<file path="src/rtl/tl_ul_arbiter.sv">
// N:1 TileLink-UL arbiter: round-robin channel A with a grant lock while a beat is stalled,
// channel D demultiplexed on a requester-index prefix of the source ID.
module tl_ul_arbiter #(
    parameter int NREQ    = 2,
    parameter int TL_RS   = 4,
    parameter int AW      = 16,
    parameter int MAX_OUT = 4
) (
    input  logic                            arb_clock_i,
    input  logic                            arb_reset_i,
    input  logic [NREQ*3-1:0]               s_a_opcode,
    input  logic [NREQ*3-1:0]               s_a_param,
    input  logic [NREQ*4-1:0]               s_a_size,
    input  logic [NREQ*TL_RS-1:0]           s_a_source,
    input  logic [NREQ*AW-1:0]              s_a_address,
    input  logic [NREQ*4-1:0]               s_a_mask,
    input  logic [NREQ*32-1:0]              s_a_data,
    input  logic [NREQ-1:0]                 s_a_valid,
    output logic [NREQ-1:0]                 s_a_ready,
    output logic [NREQ*3-1:0]               s_d_opcode,
    output logic [NREQ*2-1:0]               s_d_param,
    output logic [NREQ*4-1:0]               s_d_size,
    output logic [NREQ*TL_RS-1:0]           s_d_source,
    output logic [NREQ-1:0]                 s_d_denied,
    output logic [NREQ*32-1:0]              s_d_data,
    output logic [NREQ-1:0]                 s_d_corrupt,
    output logic [NREQ-1:0]                 s_d_valid,
    input  logic [NREQ-1:0]                 s_d_ready,
    output logic [2:0]                      m_a_opcode,
    output logic [2:0]                      m_a_param,
    output logic [3:0]                      m_a_size,
    output logic [AW-1:0]                   m_a_address,
    output logic [3:0]                      m_a_mask,
    output logic [31:0]                     m_a_data,
    output logic [TL_RS+$clog2(NREQ)-1:0]   m_a_source,
    output logic                            m_a_valid,
    input  logic                            m_a_ready,
    input  logic [2:0]                      m_d_opcode,
    input  logic [1:0]                      m_d_param,
    input  logic [3:0]                      m_d_size,
    input  logic                            m_d_denied,
    input  logic [31:0]                     m_d_data,
    input  logic                            m_d_corrupt,
    input  logic [TL_RS+$clog2(NREQ)-1:0]   m_d_source,
    input  logic                            m_d_valid,
    output logic                            m_d_ready
);
    localparam int IW = $clog2(NREQ);
    localparam int SW = TL_RS + IW;
    localparam int CW = $clog2(MAX_OUT + 1);
    localparam logic [IW-1:0] LAST_IDX = IW'(NREQ - 1);
    localparam logic [IW:0]   NREQ_W   = (IW+1)'(NREQ);
    localparam logic [CW-1:0] MAX_W    = CW'(MAX_OUT);

    logic [2:0]       a_opcode  [NREQ];
    logic [2:0]       a_param   [NREQ];
    logic [3:0]       a_size    [NREQ];
    logic [TL_RS-1:0] a_source  [NREQ];
    logic [AW-1:0]    a_address [NREQ];
    logic [3:0]       a_mask    [NREQ];
    logic [31:0]      a_data    [NREQ];

    logic [NREQ-1:0] elig;
    logic [IW-1:0]   rr_ptr_reg, rr_ptr_next;
    logic [IW-1:0]   lock_idx_reg, lock_idx_next;
    logic            lock_reg, lock_next;
    logic [IW-1:0]   scan_idx, scan_win, win;
    logic            any_elig, a_fire;
    logic [IW-1:0]   d_idx;
    logic            d_ok, d_fire;

    // Round-robin scan starting at rr_ptr; a stalled beat keeps its grant regardless.
    always_comb begin
        scan_idx = rr_ptr_reg;
        scan_win = rr_ptr_reg;
        any_elig = 1'b0;
        for (int k = 0; k < NREQ; k++) begin
            if (!any_elig && elig[scan_idx]) begin
                any_elig = 1'b1;
                scan_win = scan_idx;
            end
            scan_idx = (scan_idx == LAST_IDX) ? '0 : scan_idx + IW'(1);
        end
    end

    assign win       = lock_reg ? lock_idx_reg : scan_win;
    assign m_a_valid = ~arb_reset_i & (lock_reg | any_elig);
    assign a_fire    = m_a_valid & m_a_ready;

    assign m_a_opcode  = a_opcode[win];
    assign m_a_param   = a_param[win];
    assign m_a_size    = a_size[win];
    assign m_a_address = a_address[win];
    assign m_a_mask    = a_mask[win];
    assign m_a_data    = a_data[win];
    assign m_a_source  = {win, a_source[win]};

    assign lock_next     = m_a_valid & ~m_a_ready;
    assign lock_idx_next = lock_next ? win : lock_idx_reg;
    assign rr_ptr_next   = a_fire ? ((win == LAST_IDX) ? '0 : win + IW'(1)) : rr_ptr_reg;

    always_ff @(posedge arb_clock_i or posedge arb_reset_i) begin
        if (arb_reset_i) begin
            lock_reg     <= 1'b0;
            lock_idx_reg <= '0;
            rr_ptr_reg   <= '0;
        end else begin
            lock_reg     <= lock_next;
            lock_idx_reg <= lock_idx_next;
            rr_ptr_reg   <= rr_ptr_next;
        end
    end

    // Responses carrying an out-of-range prefix are sunk so the slave never wedges.
    assign d_idx     = m_d_source[SW-1:TL_RS];
    assign d_ok      = ({1'b0, d_idx} < NREQ_W);
    assign m_d_ready = ~arb_reset_i & (d_ok ? s_d_ready[d_idx] : 1'b1);
    assign d_fire    = m_d_valid & m_d_ready & d_ok;

    for (genvar gi = 0; gi < NREQ; gi++) begin : g_req
        logic [CW-1:0] cnt_reg, cnt_next;
        logic          up, dn;

        assign a_opcode[gi]  = s_a_opcode[3*gi +: 3];
        assign a_param[gi]   = s_a_param[3*gi +: 3];
        assign a_size[gi]    = s_a_size[4*gi +: 4];
        assign a_source[gi]  = s_a_source[TL_RS*gi +: TL_RS];
        assign a_address[gi] = s_a_address[AW*gi +: AW];
        assign a_mask[gi]    = s_a_mask[4*gi +: 4];
        assign a_data[gi]    = s_a_data[32*gi +: 32];

        assign elig[gi]      = s_a_valid[gi] & (cnt_reg < MAX_W);
        assign s_a_ready[gi] = a_fire & (win == IW'(gi));

        assign s_d_valid[gi]              = ~arb_reset_i & m_d_valid & d_ok & (d_idx == IW'(gi));
        assign s_d_opcode[3*gi +: 3]      = m_d_opcode;
        assign s_d_param[2*gi +: 2]       = m_d_param;
        assign s_d_size[4*gi +: 4]        = m_d_size;
        assign s_d_source[TL_RS*gi +: TL_RS] = m_d_source[TL_RS-1:0];
        assign s_d_denied[gi]             = m_d_denied;
        assign s_d_data[32*gi +: 32]      = m_d_data;
        assign s_d_corrupt[gi]            = m_d_corrupt;

        assign up = s_a_ready[gi];
        assign dn = d_fire & (d_idx == IW'(gi));

        always_comb begin
            cnt_next = cnt_reg;
            if (up && !dn)
                cnt_next = cnt_reg + CW'(1);
            else if (dn && !up && cnt_reg != '0)
                cnt_next = cnt_reg - CW'(1);
        end

        always_ff @(posedge arb_clock_i or posedge arb_reset_i) begin
            if (arb_reset_i)
                cnt_reg <= '0;
            else
                cnt_reg <= cnt_next;
        end

        // A response with nothing outstanding is a slave protocol error.
        a_no_underflow: assert property (@(posedge arb_clock_i) disable iff (arb_reset_i)
            !(dn && !up && cnt_reg == '0));
    end

endmodule

</file>
<file path="config.mk">
export PLATFORM = asap7
export DESIGN_NAME = tl_ul_arbiter
export DESIGN_NICKNAME = d
export VERILOG_FILES = /design/src/rtl/tl_ul_arbiter.sv
export SDC_FILE = /design/constraint.sdc
export NUM_CORES = 1
export LEC_CHECK = 0
export BUFFER_PORTS_ARGS = -buffer_cell BUFx3_ASAP7_75t_R
export CORE_MARGIN = 2.5
export CORE_UTILIZATION = 32
export CORNER = TC
export DETAILED_ROUTE_END_ITERATION = 8
export PLACE_DENSITY_LB_ADDON = 0.2
export SYNTH_ARGS = -nofsm -noshare
export SYNTH_HDL_FRONTEND = slang
export SYNTH_SLANG_ARGS = --single-unit
</file>
<file path="constraint.sdc">
# times in ps, capacitances in fF
create_clock -name arb_clock_i -period 350 [get_ports arb_clock_i]
set_clock_uncertainty 20 [all_clocks]
set_input_delay 17.5 -clock arb_clock_i [delete_from_list [all_inputs] [get_ports arb_clock_i]]
set_output_delay 17.5 -clock arb_clock_i [all_outputs]
set_load 2 [all_outputs]
</file>
======== After elaboration in Yosys (flattened, before gate mapping) ========
Index checks and enable logic that the tools add are counted.
operators by class
  add/sub/neg operators ................... 6
  reductions and logical operators ........ 16
  divide/modulo/power cells ............... 0
  $lt $le $gt $ge ......................... 6
  equal/unequal tests ..................... 0
  bitwise logic cells ..................... 20
  muxes and demuxes ....................... 37
  $mul .................................... 0
  shift operators ......................... 0
operators with widths
  kind                                                        number
  two-way mux 32 bit                                          3
  two-way mux 16 bit                                          3
  two-way mux 4 bit                                           9
  two-way mux 3 bit                                           10
  AND 1 bit                                                   14
  two-way mux 1 bit                                           12
  logical AND 1 bit                                           7
  adder 3 x 1 -> 3 bit, second input constant                 2
  less-than comparator 1 x 2 -> 1 bit, second input constant  3
  less-than comparator 3 bit, second input constant           2
  nonzero test 3 bit                                          2
  subtractor 3 x 1 -> 3 bit, second input constant            2
  logical NOT 1 bit                                           5
  NOT 1 bit                                                   4
  nonzero test 2 bit                                          2
  adder 1 bit, second input constant                          2
  >= comparator 2 bit, second input constant                  1
  NOT 1 -> 2 bit                                              1
  bitwise OR 1 bit                                            1
storage, ports and cells
  input bits .............................. 188
  memories ................................ 0
  bits in latches ......................... 0
  register bits after elaboration ......... 9
  ROM bits ................................ 0
  memory bits (writable) .................. 0
  output and inout bits ................... 167

======== Depth between registers and ports, before layout ========
Gate-level depths: netlist of run 1.
  depth in word-level cells ............... 17
  gate-level depth with buffers ........... 9

======== Worst setup path before layout of run 1 ========
No wires, ideal clock.
  kind .................................... flip-flop to output port
  start ................................... register g_req[0].cnt_reg[2]
  end ..................................... output s_a_ready[0]
  path slack .............................. 29.6 ps
  data required time ...................... 312.5 ps
  stages on the path, launching flop included .. 9
  arrival ................................. 282.9 ps
  path through ............................ DFFASRHQNx1 AND2x2 MAJx2 AO21x1 BUFx3 BUFx3 BUFx2 AND2x2 BUFx2
on the way
  longest elaborated chain between the ends .. 12
  elaborated cells between the ends (all ways) .. 17
ends and longest elaborated chain
  element                                                line  text
  start: declaration                                     121   logic [CW-1:0] cnt_reg, cnt_next;
  start signal: assignment                               159   cnt_reg <= cnt_next;
  less-than comparator 3 bit *                           132   assign elig[gi] = s_a_valid[gi] & (cnt_reg < MAX_W);
  AND 1 bit *                                            132
  two-way mux 1 bit (implied by the code) (2 in series)  78    if (!any_elig && elig[scan_idx]) begin
  two-way mux 1 bit                                      78
  logical NOT 1 bit                                      78
  logical AND 1 bit                                      78
  two-way mux 1 bit                                      78
  bitwise OR 1 bit                                       87    assign m_a_valid = ~arb_reset_i & (lock_reg | any_elig);
  AND 1 bit                                              87
  AND 1 bit                                              88    assign a_fire = m_a_valid & m_a_ready;
  AND 1 bit *                                            133   assign s_a_ready[gi] = a_fire & (win == IW'(gi));
  end: declaration                                       19    output logic [NREQ-1:0] s_a_ready,
Every way passes the cells marked *; elsewhere a longest branch is shown, timed or not. The select of a mux whose other input is x is not followed.

======== Final worst setup path of run 1 ========
  start ................................... register g_req[0].cnt_reg[2]
  end ..................................... output m_a_data[1]
on the way
  longest elaborated chain between the ends .. 13
  elaborated cells between the ends (all ways) .. 15
ends and longest elaborated chain
  element                                                   line  text
  less-than comparator 3 bit *                              132
  AND 1 bit *                                               132
  two-way mux 1 bit (implied by the code) (2 in series)     78
  two-way mux 1 bit                                         78
  logical NOT 1 bit                                         78
  logical AND 1 bit *                                       78
  two-way mux 1 bit *                                       78
  two-way mux 1 bit *                                       86    assign win = lock_reg ? lock_idx_reg : scan_win;
  NOT 1 -> 2 bit (implied by the code) *                    95    assign m_a_data = a_data[win];
  two-way mux 32 bit (implied by the code) * (3 in series)  95
  end: declaration                                          34    output logic [31:0] m_a_data,
Marked as above.

==> results.sh, run 1 <==
export IMPL_cts_setup_buffers=0
export IMPL_synth_compound_area_share_pct=28.0
export IMPL_final_hold_viol_count=0
export IMPL_area_delta_synth_final_pct=47.5
export IMPL_largest_reg_flops=6
export IMPL_critPathTopFamily="compound AO/OA/AOI/OAI gates"
export IMPL_n_antenna_cell=0
export IMPL_synth_area_sq_um=29.7
export IMPL_synth_adder_area_share_pct=0.441
export IMPL_fin_nets=633
export IMPL_use_m3_pct=11.2
export IMPL_synthTopCellsByArea="BUFx2 26%, AND2x2 21%, AO21x1 21%"
export IMPL_clkTransAtPathRegs_ps=18
export IMPL_grt_max_degree=70
export IMPL_cp_start_kind="flop"
export IMPL_first_iter_violations=91
export IMPL_r2r_cells=7
export IMPL_drv_cap=0
export IMPL_cts_root_buf="BUFx2"
export IMPL_crit_fanout=64
export IMPL_critPathKind="reg -> out"
export IMPL_grtUsageTotal_pct=7.54
export IMPL_fill_cells=496
export IMPL_cp_end_kind="output port"
export IMPL_power_density_nw_per_um2=8560
export IMPL_routed_wl_mm=1.47
export IMPL_hold_path_class="in -> reg"
export IMPL_coreArea_sq_um=87.7
export IMPL_leakage_nw=42.2
export IMPL_via_per_inst=6.11
export IMPL_fmax_ghz=2.84
export IMPL_final_common_cell="BUFx3"
export IMPL_grt_overflow_total=0
export IMPL_crit_end="m_a_data[1]"
export IMPL_p_total_w=0.000375
export IMPL_synth_seq_cells=9
export IMPL_r2r_slack_ps=46
export IMPL_yosys_area_share_simple_pct=29.3
export IMPL_cp_arrival_ps=314
export IMPL_outcome="finished with violations"
export IMPL_synth_comb_area_leader="buffers and inverters"
export IMPL_dr_pass1_iters=3
export IMPL_grt_pass1_vias=2844
export IMPL_cts_made_buffers=3
export IMPL_grt_pass1_wl_mm=1.95
export IMPL_setup_slack_ps=-1.75
export IMPL_dieArea_sq_um=214
export IMPL_cts_tree="built"
export IMPL_maxSlewViolCount=0
export IMPL_fp_dieW_microns=14.6
export IMPL_setup_viol=1
export IMPL_synth_cell_types=26
export IMPL_wl_per_cell_microns=2.88
export IMPL_r2r_end="g_req[1].cnt_reg[2]$_DFFE_PP0P_"
export IMPL_worstReg2RegStart="g_req[1].cnt_reg[2]$_DFFE_PP0P_"
export IMPL_ir_worst_vdd_mv=2.29
export IMPL_vias=3126
export IMPL_layout_cells_non_filler=512
export IMPL_rows=34
export IMPL_insertion_delay_ps=39
export IMPL_start_util_pct=33.9
export IMPL_htree_levels=1
export IMPL_place_ws_ps=36.3
export IMPL_worst_path_stages=6
export IMPL_max_slew_margin_pct=64.4
export IMPL_fin_crit_ps=352
export IMPL_synth_largest_area_cell="BUFx2"
export IMPL_hold_start="m_a_ready"
export IMPL_crit_start="g_req[0].cnt_reg[2]$_DFFE_PP0P_"
export IMPL_postRouteAntennaNets=0
export IMPL_crit_path_max_incr_delay_ps=61
export IMPL_fp_dieH_microns=14.6
export IMPL_io_pins=355
export IMPL_synthXorXnorAreaFrac_pct=0
export IMPL_place_congestion=0.544
export IMPL_place_inst=503
export IMPL_slowest_stage="DFFASRHQNx1"
export IMPL_drc=0
export IMPL_yosysWarnings=1
export IMPL_cp_cell_sequence="AND2x2, MAJx2, AO21x2, BUFx10, AO21x1, BUFx3"
export IMPL_final_cell_mix="216 x BUFx3, 71 x AND2x2, 71 x AO21x1"
export IMPL_syn_inst=323
export IMPL_cts_max_path_buffers=2
export IMPL_port_buffers=213
export IMPL_violations="setup timing"
export IMPL_dp_hpwl_mm=1.31
export IMPL_cp_data_required_time_ps=313
export IMPL_period_share_pct=101
export IMPL_syn_area_per_cell_sq_um=0.0920
export IMPL_worstMarginPinSlew_ps=114
export IMPL_final_layout_size_suffix_gt1_share_pct=71.8
export IMPL_grt_m2_usage_pct=11.7
export IMPL_grt_busiest_layer="M2"
export IMPL_clkSinkCount=9
export IMPL_cp_num_buf_inv=2
export IMPL_rsz0062_at_grt="false"
export IMPL_yosys_area_top_type_share_pct=26.5
export IMPL_use_m4_pct=8.27
export IMPL_synth_seq_area_share_pct=11.5
==> layout make-up <==
cell class | count | area [sq um] | area share, %
timing repair buffer | 223 | 19.9 | 45.4
multi-input combinational | 187 | 17.3 | 39.4
sequential | 9 | 3.41 | 7.78
tap | 68 | 1.98 | 4.52
inverter | 12 | 0.554 | 1.26
tie | 9 | 0.394 | 0.898
clock buffer | 4 | 0.292 | 0.665
==> how the worst min path moves through the flow <==
stage	endpoint	slack (ps)	cells after the start
2_1_floorplan	g_req[0].cnt_reg[0]$_DFFE_PP0P_	-12	1
3_3_place_gp	g_req[1].cnt_reg[1]$_DFFE_PP0P_	9	2
3_5_place_dp	g_req[1].cnt_reg[1]$_DFFE_PP0P_	9	2
4_1_cts	rr_ptr_reg$_DFFE_PP0P_	4	4
5_1_grt	rr_ptr_reg$_DFFE_PP0P_	5	4
6_report	rr_ptr_reg$_DFFE_PP0P_	5	4
==> worst reg2reg max path: stages, from the launching register on <==
cell and delay, ps:
DFFASRHQNx1 63, BUFx3 28, AO22x2 25, OA21x2 31
NAND2x2 17, OR4x1 48, OR3x1 32, OA211x2 37
==> metal layers <==
metal | part of all wire, % | up-vias | wire length (microns)
M1 | - | 1185 | -
M2 | 26 | 1396 | 385
M3 | 32 | 273 | 473
M4 | 24 | 191 | 351
M5 | 16 | 73 | 234
M6 | 1.9 | 8 | 28
M7 | 0 | - | 0
==> synthesized netlist by cell type <==
cell type / n
AND2x2: 73
AND2x4: 2
AND3x1: 6
AO21x1: 72
AO21x2: 1
AO22x2: 1
AO32x1: 1
AOI21x1: 2
BUFx2: 108
BUFx3: 3
BUFx6f: 3
DFFASRHQNx1: 9
INVx1: 11
INVx2: 1
MAJx2: 1
NAND2x1: 6
NAND2x2: 1
NAND3x1: 1
NOR2x1: 1
OA211x2: 3
OA21x2: 6
OAI21x1: 4
OR2x4: 1
OR3x1: 3
OR4x1: 2
TIEHIx1: 1
==> logic make-up after synthesis <==
group,Yosys count
and+or+nand+nor,96
other,1
adders and majority gates,1
DFF,9
AOI/OAI and AO/OA,90
buffers and inverters,126
==> power breakdown <==
| group | internal [W] | switching (W) |
|---|---|---|
| registers | 0.0000376 | 0.0000105 |
| clock network | 0.0000115 | 0.0000109 |
| logic | 0.000177 | 0.000128 |
| total | 0.000226 | 0.000149 |
==> repair_timing <==
action                                  in CTS  in global routing
hold buffers                                 4                  0
hold endpoints to repair                    11                  0
endpoints found under the setup margin      64                 66
resized for setup                            2                  9
pin swaps                                    0                  3
cloned                                       0                  1
==> per-stage QoR <==
step / hold slack [ps] / TNS, ps / util [%] / instance area, sq um
after floorplan: -11.9 / 0 / - / 30.1
after global placement: 8.64 / 0 / 48.7 / 42.7
after detailed placement: 8.57 / 0 / 48.7 / 42.7
after CTS: 4.04 / 0 / 49.4 / 43.3
after global routing: 5.03 / 0 / 50.0 / 43.8
final: 4.83 / -1.75 / 50.0 / 43.8
No activity file was read; power rests on OpenSTA's default activity.
==> run 2: changes to the inputs <==
- ABC_AREA: unset -> 1
- CORE_UTILIZATION: 32 -> 33
==> results.sh, run 2 <==
export IMPL_outcome="finished with violations"
export IMPL_violations="hold timing"
export IMPL_cp_start_kind="flop"
export IMPL_cts_root_buf="BUFx2"
export IMPL_syn_inst=330
export IMPL_final_layout_size_suffix_gt1_share_pct=68.8
export IMPL_drv_cap=0
export IMPL_htree_levels=1
export IMPL_vias=3174
export IMPL_port_buffers=213
export IMPL_yosysWarnings=1
export IMPL_place_congestion=0.536
export IMPL_synth_largest_area_cell="BUFx2"
export IMPL_clkTransAtPathRegs_ps=20
export IMPL_grt_pass1_vias=3019
export IMPL_dr_pass1_iters=4
export IMPL_final_common_cell="BUFx3"
export IMPL_fp_dieH_microns=14.7
export IMPL_hold_path_class="in -> async"
export IMPL_dieArea_sq_um=217
export IMPL_routed_wl_mm=1.47
export IMPL_fp_dieW_microns=14.7
export IMPL_cts_made_buffers=3
export IMPL_postRouteAntennaNets=0
export IMPL_first_iter_violations=51
export IMPL_start_util_pct=34.1
export IMPL_final_cell_mix="219 x BUFx3, 68 x AO21x1, 67 x AND2x2"
export IMPL_rows=35
export IMPL_synthTopCellsByCount="110 x BUFx2, 68 x AO21x1, 67 x AND2x2"
export IMPL_grt_max_degree=68
export IMPL_async_reset_ff_share_pct=100
export IMPL_yosys_area_top_type_share_pct=25.7
export IMPL_setup_viol=0
export IMPL_synthMostInstantiatedCell="BUFx2"
export IMPL_cts_tree="built"
export IMPL_coreArea_sq_um=91.3
export IMPL_place_ws_ps=31.3
export IMPL_cts_max_path_buffers=2
export IMPL_n_antenna_cell=0
export IMPL_grt_overflow_total=0
export IMPL_max_slew_margin_pct=79.9
export IMPL_setup_slack_ps=12.9
export IMPL_maxSlewViolCount=0
export IMPL_synth_seq_area_share_pct=10.9
export IMPL_wl_per_cell_microns=2.79
export IMPL_drc=0
export IMPL_syn_area_per_cell_sq_um=0.0944
export IMPL_holdWs_ps=-0.0438
export IMPL_final_core_util_pct=50.1
export IMPL_power_density_nw_per_um2=16400
export IMPL_grtUsageTotal_pct=7.63
export IMPL_final_hold_viol_count=1
export IMPL_io_pins=355
export IMPL_synthTopCellsByArea="BUFx2 26%, AO21x1 19%, AND2x2 19%"
export IMPL_area_delta_synth_final_pct=46.9
export IMPL_insertion_delay_ps=40
export IMPL_leakage_nw=43.9
export IMPL_synth_area_sq_um=31.2
export IMPL_fmax_ghz=2.97
export IMPL_fin_crit_ps=337
export IMPL_fin_nets=644
export IMPL_critPathKind="reg -> out"
export IMPL_dp_hpwl_mm=1.32
export IMPL_grt_pass1_wl_mm=2.00
export IMPL_synthFlopType="DFFASRHQNx1"
export IMPL_timing_setup_tns_ps=0
export IMPL_synth_cell_types=24
export IMPL_cp_end_kind="output port"
export IMPL_crit_fanout=36
export IMPL_period_share_pct=96.3
export IMPL_largest_reg_flops=6
export IMPL_worstMarginPinSlew_ps=64.5
export IMPL_synth_seq_cells=9
export IMPL_cp_arrival_ps=300
export IMPL_ir_worst_vdd_mv=4.35
export IMPL_cp_data_required_time_ps=313
export IMPL_via_per_inst=6.05
export IMPL_clkSinkCount=9
run 2: routing by layer:
layer	global-route usage [%]	wire [microns]	share of wire, %
M2	12.6	391	27
M3	12.2	499	34
M4	7.70	348	24
M5	4.81	194	13
M6	1.78	34	2.3
M7	0	0	0
run 2: cell type report:
cell class | instances | area, sq um
fill | 523 | 45.6
clock buffer | 4 | 0.292
inverter | 15 | 0.700
timing repair buffer | 226 | 20.2
tie | 9 | 0.394
multi-input combinational | 192 | 18.7
tap | 70 | 2.04
sequential | 9 | 3.41
run 2: timing repair:
action	in CTS	in global routing
gates resized for setup	0	1
setup endpoints to repair	0	67
setup buffers	0	6
hold buffers	4	0
endpoints found under the hold margin	12	0
run 2: final timing paths:
path,start,endpoint,slack [ps],cells past startpoint
max reg2reg,g_req[0].cnt_reg[2]$_DFFE_PP0P_,g_req[1].cnt_reg[1]$_DFFE_PP0P_,29,9
max in group asynchronous,arb_reset_i,g_req[1].cnt_reg[1]$_DFFE_PP0P_,284,4
min,arb_reset_i,lock_idx_reg$_DFFE_PP0P_,-0.04,4
min reg2reg,g_req[0].cnt_reg[0]$_DFFE_PP0P_,g_req[0].cnt_reg[0]$_DFFE_PP0P_,47,1
max,g_req[0].cnt_reg[2]$_DFFE_PP0P_,m_a_data[24],13,7
min in group arb_clock_i,m_a_ready,lock_reg$_DFF_PP0_,5,4
run 2: kinds of logic after synthesis:
| family | Yosys count | synth area share (%) |
|---|---|---|
| buf+inv | 128 | 28.9 |
| compound gates | 86 | 26.0 |
| xor+xnor | 6 | 3.18 |
| flops | 9 | 10.9 |
| simple gates | 100 | 30.8 |
| other cells | 1 | 0.140 |
run 2: where the power goes:
part | total (W) | switching [W] | internal (W) | leakage (nW)
sequential | 0.0000666 | 0.0000167 | 0.0000499 | 1.56
combinational | 0.000663 | 0.000298 | 0.000365 | 42.0
clock | 0.0000228 | 0.0000113 | 0.0000116 | 0.273
run 2: through the flow:
stage                     hold slack [ps]  area (sq um)  std cells  power, W
final                             -0.0438          45.8        525  0.000753
after global routing                 2.07          45.8        525  0.000793
after CTS                            1.64          45.2        519  0.000753
after detailed placement             14.3          44.6        511  0.000729
after global placement               14.0          44.6        511  0.000729
after floorplan                     -10.7          31.5        338  0.000502
run 2: worst max-delay path: stages, from the launching register on:
cell	delay (ps)
DFFASRHQNx1	75
NAND2x2	26
OAI21x1	16
OAI21x1	31
BUFx10	40
AND2x2	28
AO21x1	16
BUFx3	19
==> run 3: changes to the inputs <==
- PLACE_DENSITY: unset -> 0.84
- PLACE_DENSITY_LB_ADDON: 0.2 -> unset
==> results.sh, run 3 (synthesis gave the netlist of run 2 again) <==
export IMPL_postRouteAntennaNets=0
export IMPL_largest_reg_flops=6
export IMPL_final_common_cell="BUFx3"
export IMPL_cts_root_buf="BUFx2"
export IMPL_period_share_pct=99.7
export IMPL_cts_max_path_buffers=2
export IMPL_insertion_delay_ps=39
export IMPL_setup_viol=0
export IMPL_grt_overflow_total=0
export IMPL_cp_start_kind="flop"
export IMPL_wl_per_cell_microns=2.74
export IMPL_area_delta_synth_final_pct=45.8
export IMPL_max_slew_margin_pct=75.6
export IMPL_crit_fanout=45
export IMPL_drv_cap=0
export IMPL_p_total_w=0.000744
export IMPL_critPathKind="reg -> out"
export IMPL_setup_slack_ps=1.06
export IMPL_cp_end_kind="output port"
export IMPL_fin_crit_ps=349
export IMPL_n_antenna_cell=0
export IMPL_fp_dieH_microns=14.7
export IMPL_grt_pass1_vias=3124
export IMPL_clkSinkCount=9
export IMPL_dieArea_sq_um=217
export IMPL_vias=3201
export IMPL_ir_worst_vdd_mv=3.74
export IMPL_hold_path_class="in -> async"
export IMPL_r2r_cells=10
export IMPL_port_buffers=213
export IMPL_power_density_nw_per_um2=16400
export IMPL_grt_max_degree=67
export IMPL_routed_wl_mm=1.44
export IMPL_leakage_nw=43.2
export IMPL_grtUsageTotal_pct=7.48
export IMPL_timing_setup_tns_ps=0
export IMPL_coreArea_sq_um=91.3
export IMPL_clkTransAtPathRegs_ps=18
export IMPL_maxSlewViolCount=0
export IMPL_cts_made_buffers=3
export IMPL_final_cell_mix="218 x BUFx3, 68 x AO21x1, 67 x AND2x2"
export IMPL_place_ws_ps=31.5
export IMPL_fp_dieW_microns=14.7
export IMPL_start_util_pct=34.1
export IMPL_outcome="finished clean"
export IMPL_fill_cells=494
export IMPL_cp_data_required_time_ps=313
export IMPL_io_pins=355
export IMPL_fmax_ghz=2.87
export IMPL_drc=0
export IMPL_via_per_inst=6.11
export IMPL_dp_hpwl_mm=1.29
export IMPL_grt_pass1_wl_mm=1.98
export IMPL_place_congestion=0.574
export IMPL_slowest_stage="DFFASRHQNx1"
export IMPL_worstMarginPinSlew_ps=78.0
export IMPL_final_hold_viol_count=0
export IMPL_cts_tree="built"
export IMPL_htree_levels=1
export IMPL_dr_pass1_iters=2
export IMPL_final_layout_size_suffix_gt1_share_pct=68.7
export IMPL_fin_nets=643
export IMPL_cp_cell_sequence="AND2x4, AOI21x1, OAI21x1, BUFx6f, AND2x2, AO21x1, BUFx3"
export IMPL_crit_path_max_incr_delay_ps=72
export IMPL_rows=35
export IMPL_first_iter_violations=77
export IMPL_cp_arrival_ps=311
[run 3: layer usage]
layer,wire length (microns),track usage [%],vias to the layer above
M3,517,12.3,297
M2,365,11.4,1454
M6,22,1.16,0
M5,246,7.15,63
M4,284,6.21,195
M1,-,-,1192
M7,0,0,-
[run 3: final timing paths]
| kind | start | to | slack [ps] |
|---|---|---|---|
| min | arb_reset_i | g_req[1].cnt_reg[1]$_DFFE_PP0P_ | 3 |
| max reg2reg | g_req[0].cnt_reg[2]$_DFFE_PP0P_ | g_req[1].cnt_reg[2]$_DFFE_PP0P_ | 28 |
| min in group arb_clock_i | m_a_ready | lock_reg$_DFF_PP0_ | 6 |
| min reg2reg | g_req[0].cnt_reg[0]$_DFFE_PP0P_ | g_req[0].cnt_reg[0]$_DFFE_PP0P_ | 47 |
| max | g_req[1].cnt_reg[2]$_DFFE_PP0P_ | m_a_source[3] | 1 |
| max in group asynchronous | arb_reset_i | g_req[1].cnt_reg[2]$_DFFE_PP0P_ | 282 |
[run 3: worst max-delay path, delay by kind of cell, from the launching register on]
kind            cells  cell delay (ps)
compound gates      3               58
buf+inv             2               53
flops               1               72
simple gates        2               68
[run 3: final cells by class]
type / instances / area [sq um] / share of cell area, %
clock buffers: 4 / 0.292 / 0.642
inverters: 15 / 0.700 / 1.54
multi-input cells: 192 / 18.7 / 41.2
flip-flops and latches: 9 / 3.41 / 7.51
well taps: 70 / 2.04 / 4.49
tie cells: 9 / 0.394 / 0.867
repair buffers: 225 / 19.9 / 43.8
[run 3: what timing repair did]
item                                    CTS  global route
gates cloned                              0             1
setup buffers                             1             3
endpoints found under the hold margin    12             0
pin swaps                                 0             1
hold buffers                              4             0
endpoints found under the setup margin   65            66
gates resized for setup                   2             4
[run 3: power by group]
| part | internal, W | total (W) | switching [W] | leakage [nW] |
|---|---|---|---|---|
| Clock | 0.0000115 | 0.0000220 | 0.0000105 | 0.273 |
| Sequential | 0.0000499 | 0.0000667 | 0.0000168 | 1.56 |
| Combinational | 0.000355 | 0.000655 | 0.000300 | 41.4 |
[run 3: stage by stage]
stage	std cells	hold WS, ps	instance area, sq um	utilization [%]
after floorplan	338	-10.7	31.5	-
after global placement	511	13.7	44.3	48.4
after detailed placement	511	14.7	44.3	48.4
after CTS	520	2.96	45.0	49.2
after global routing	524	3.65	45.4	49.7
final	524	3.39	45.4	49.7
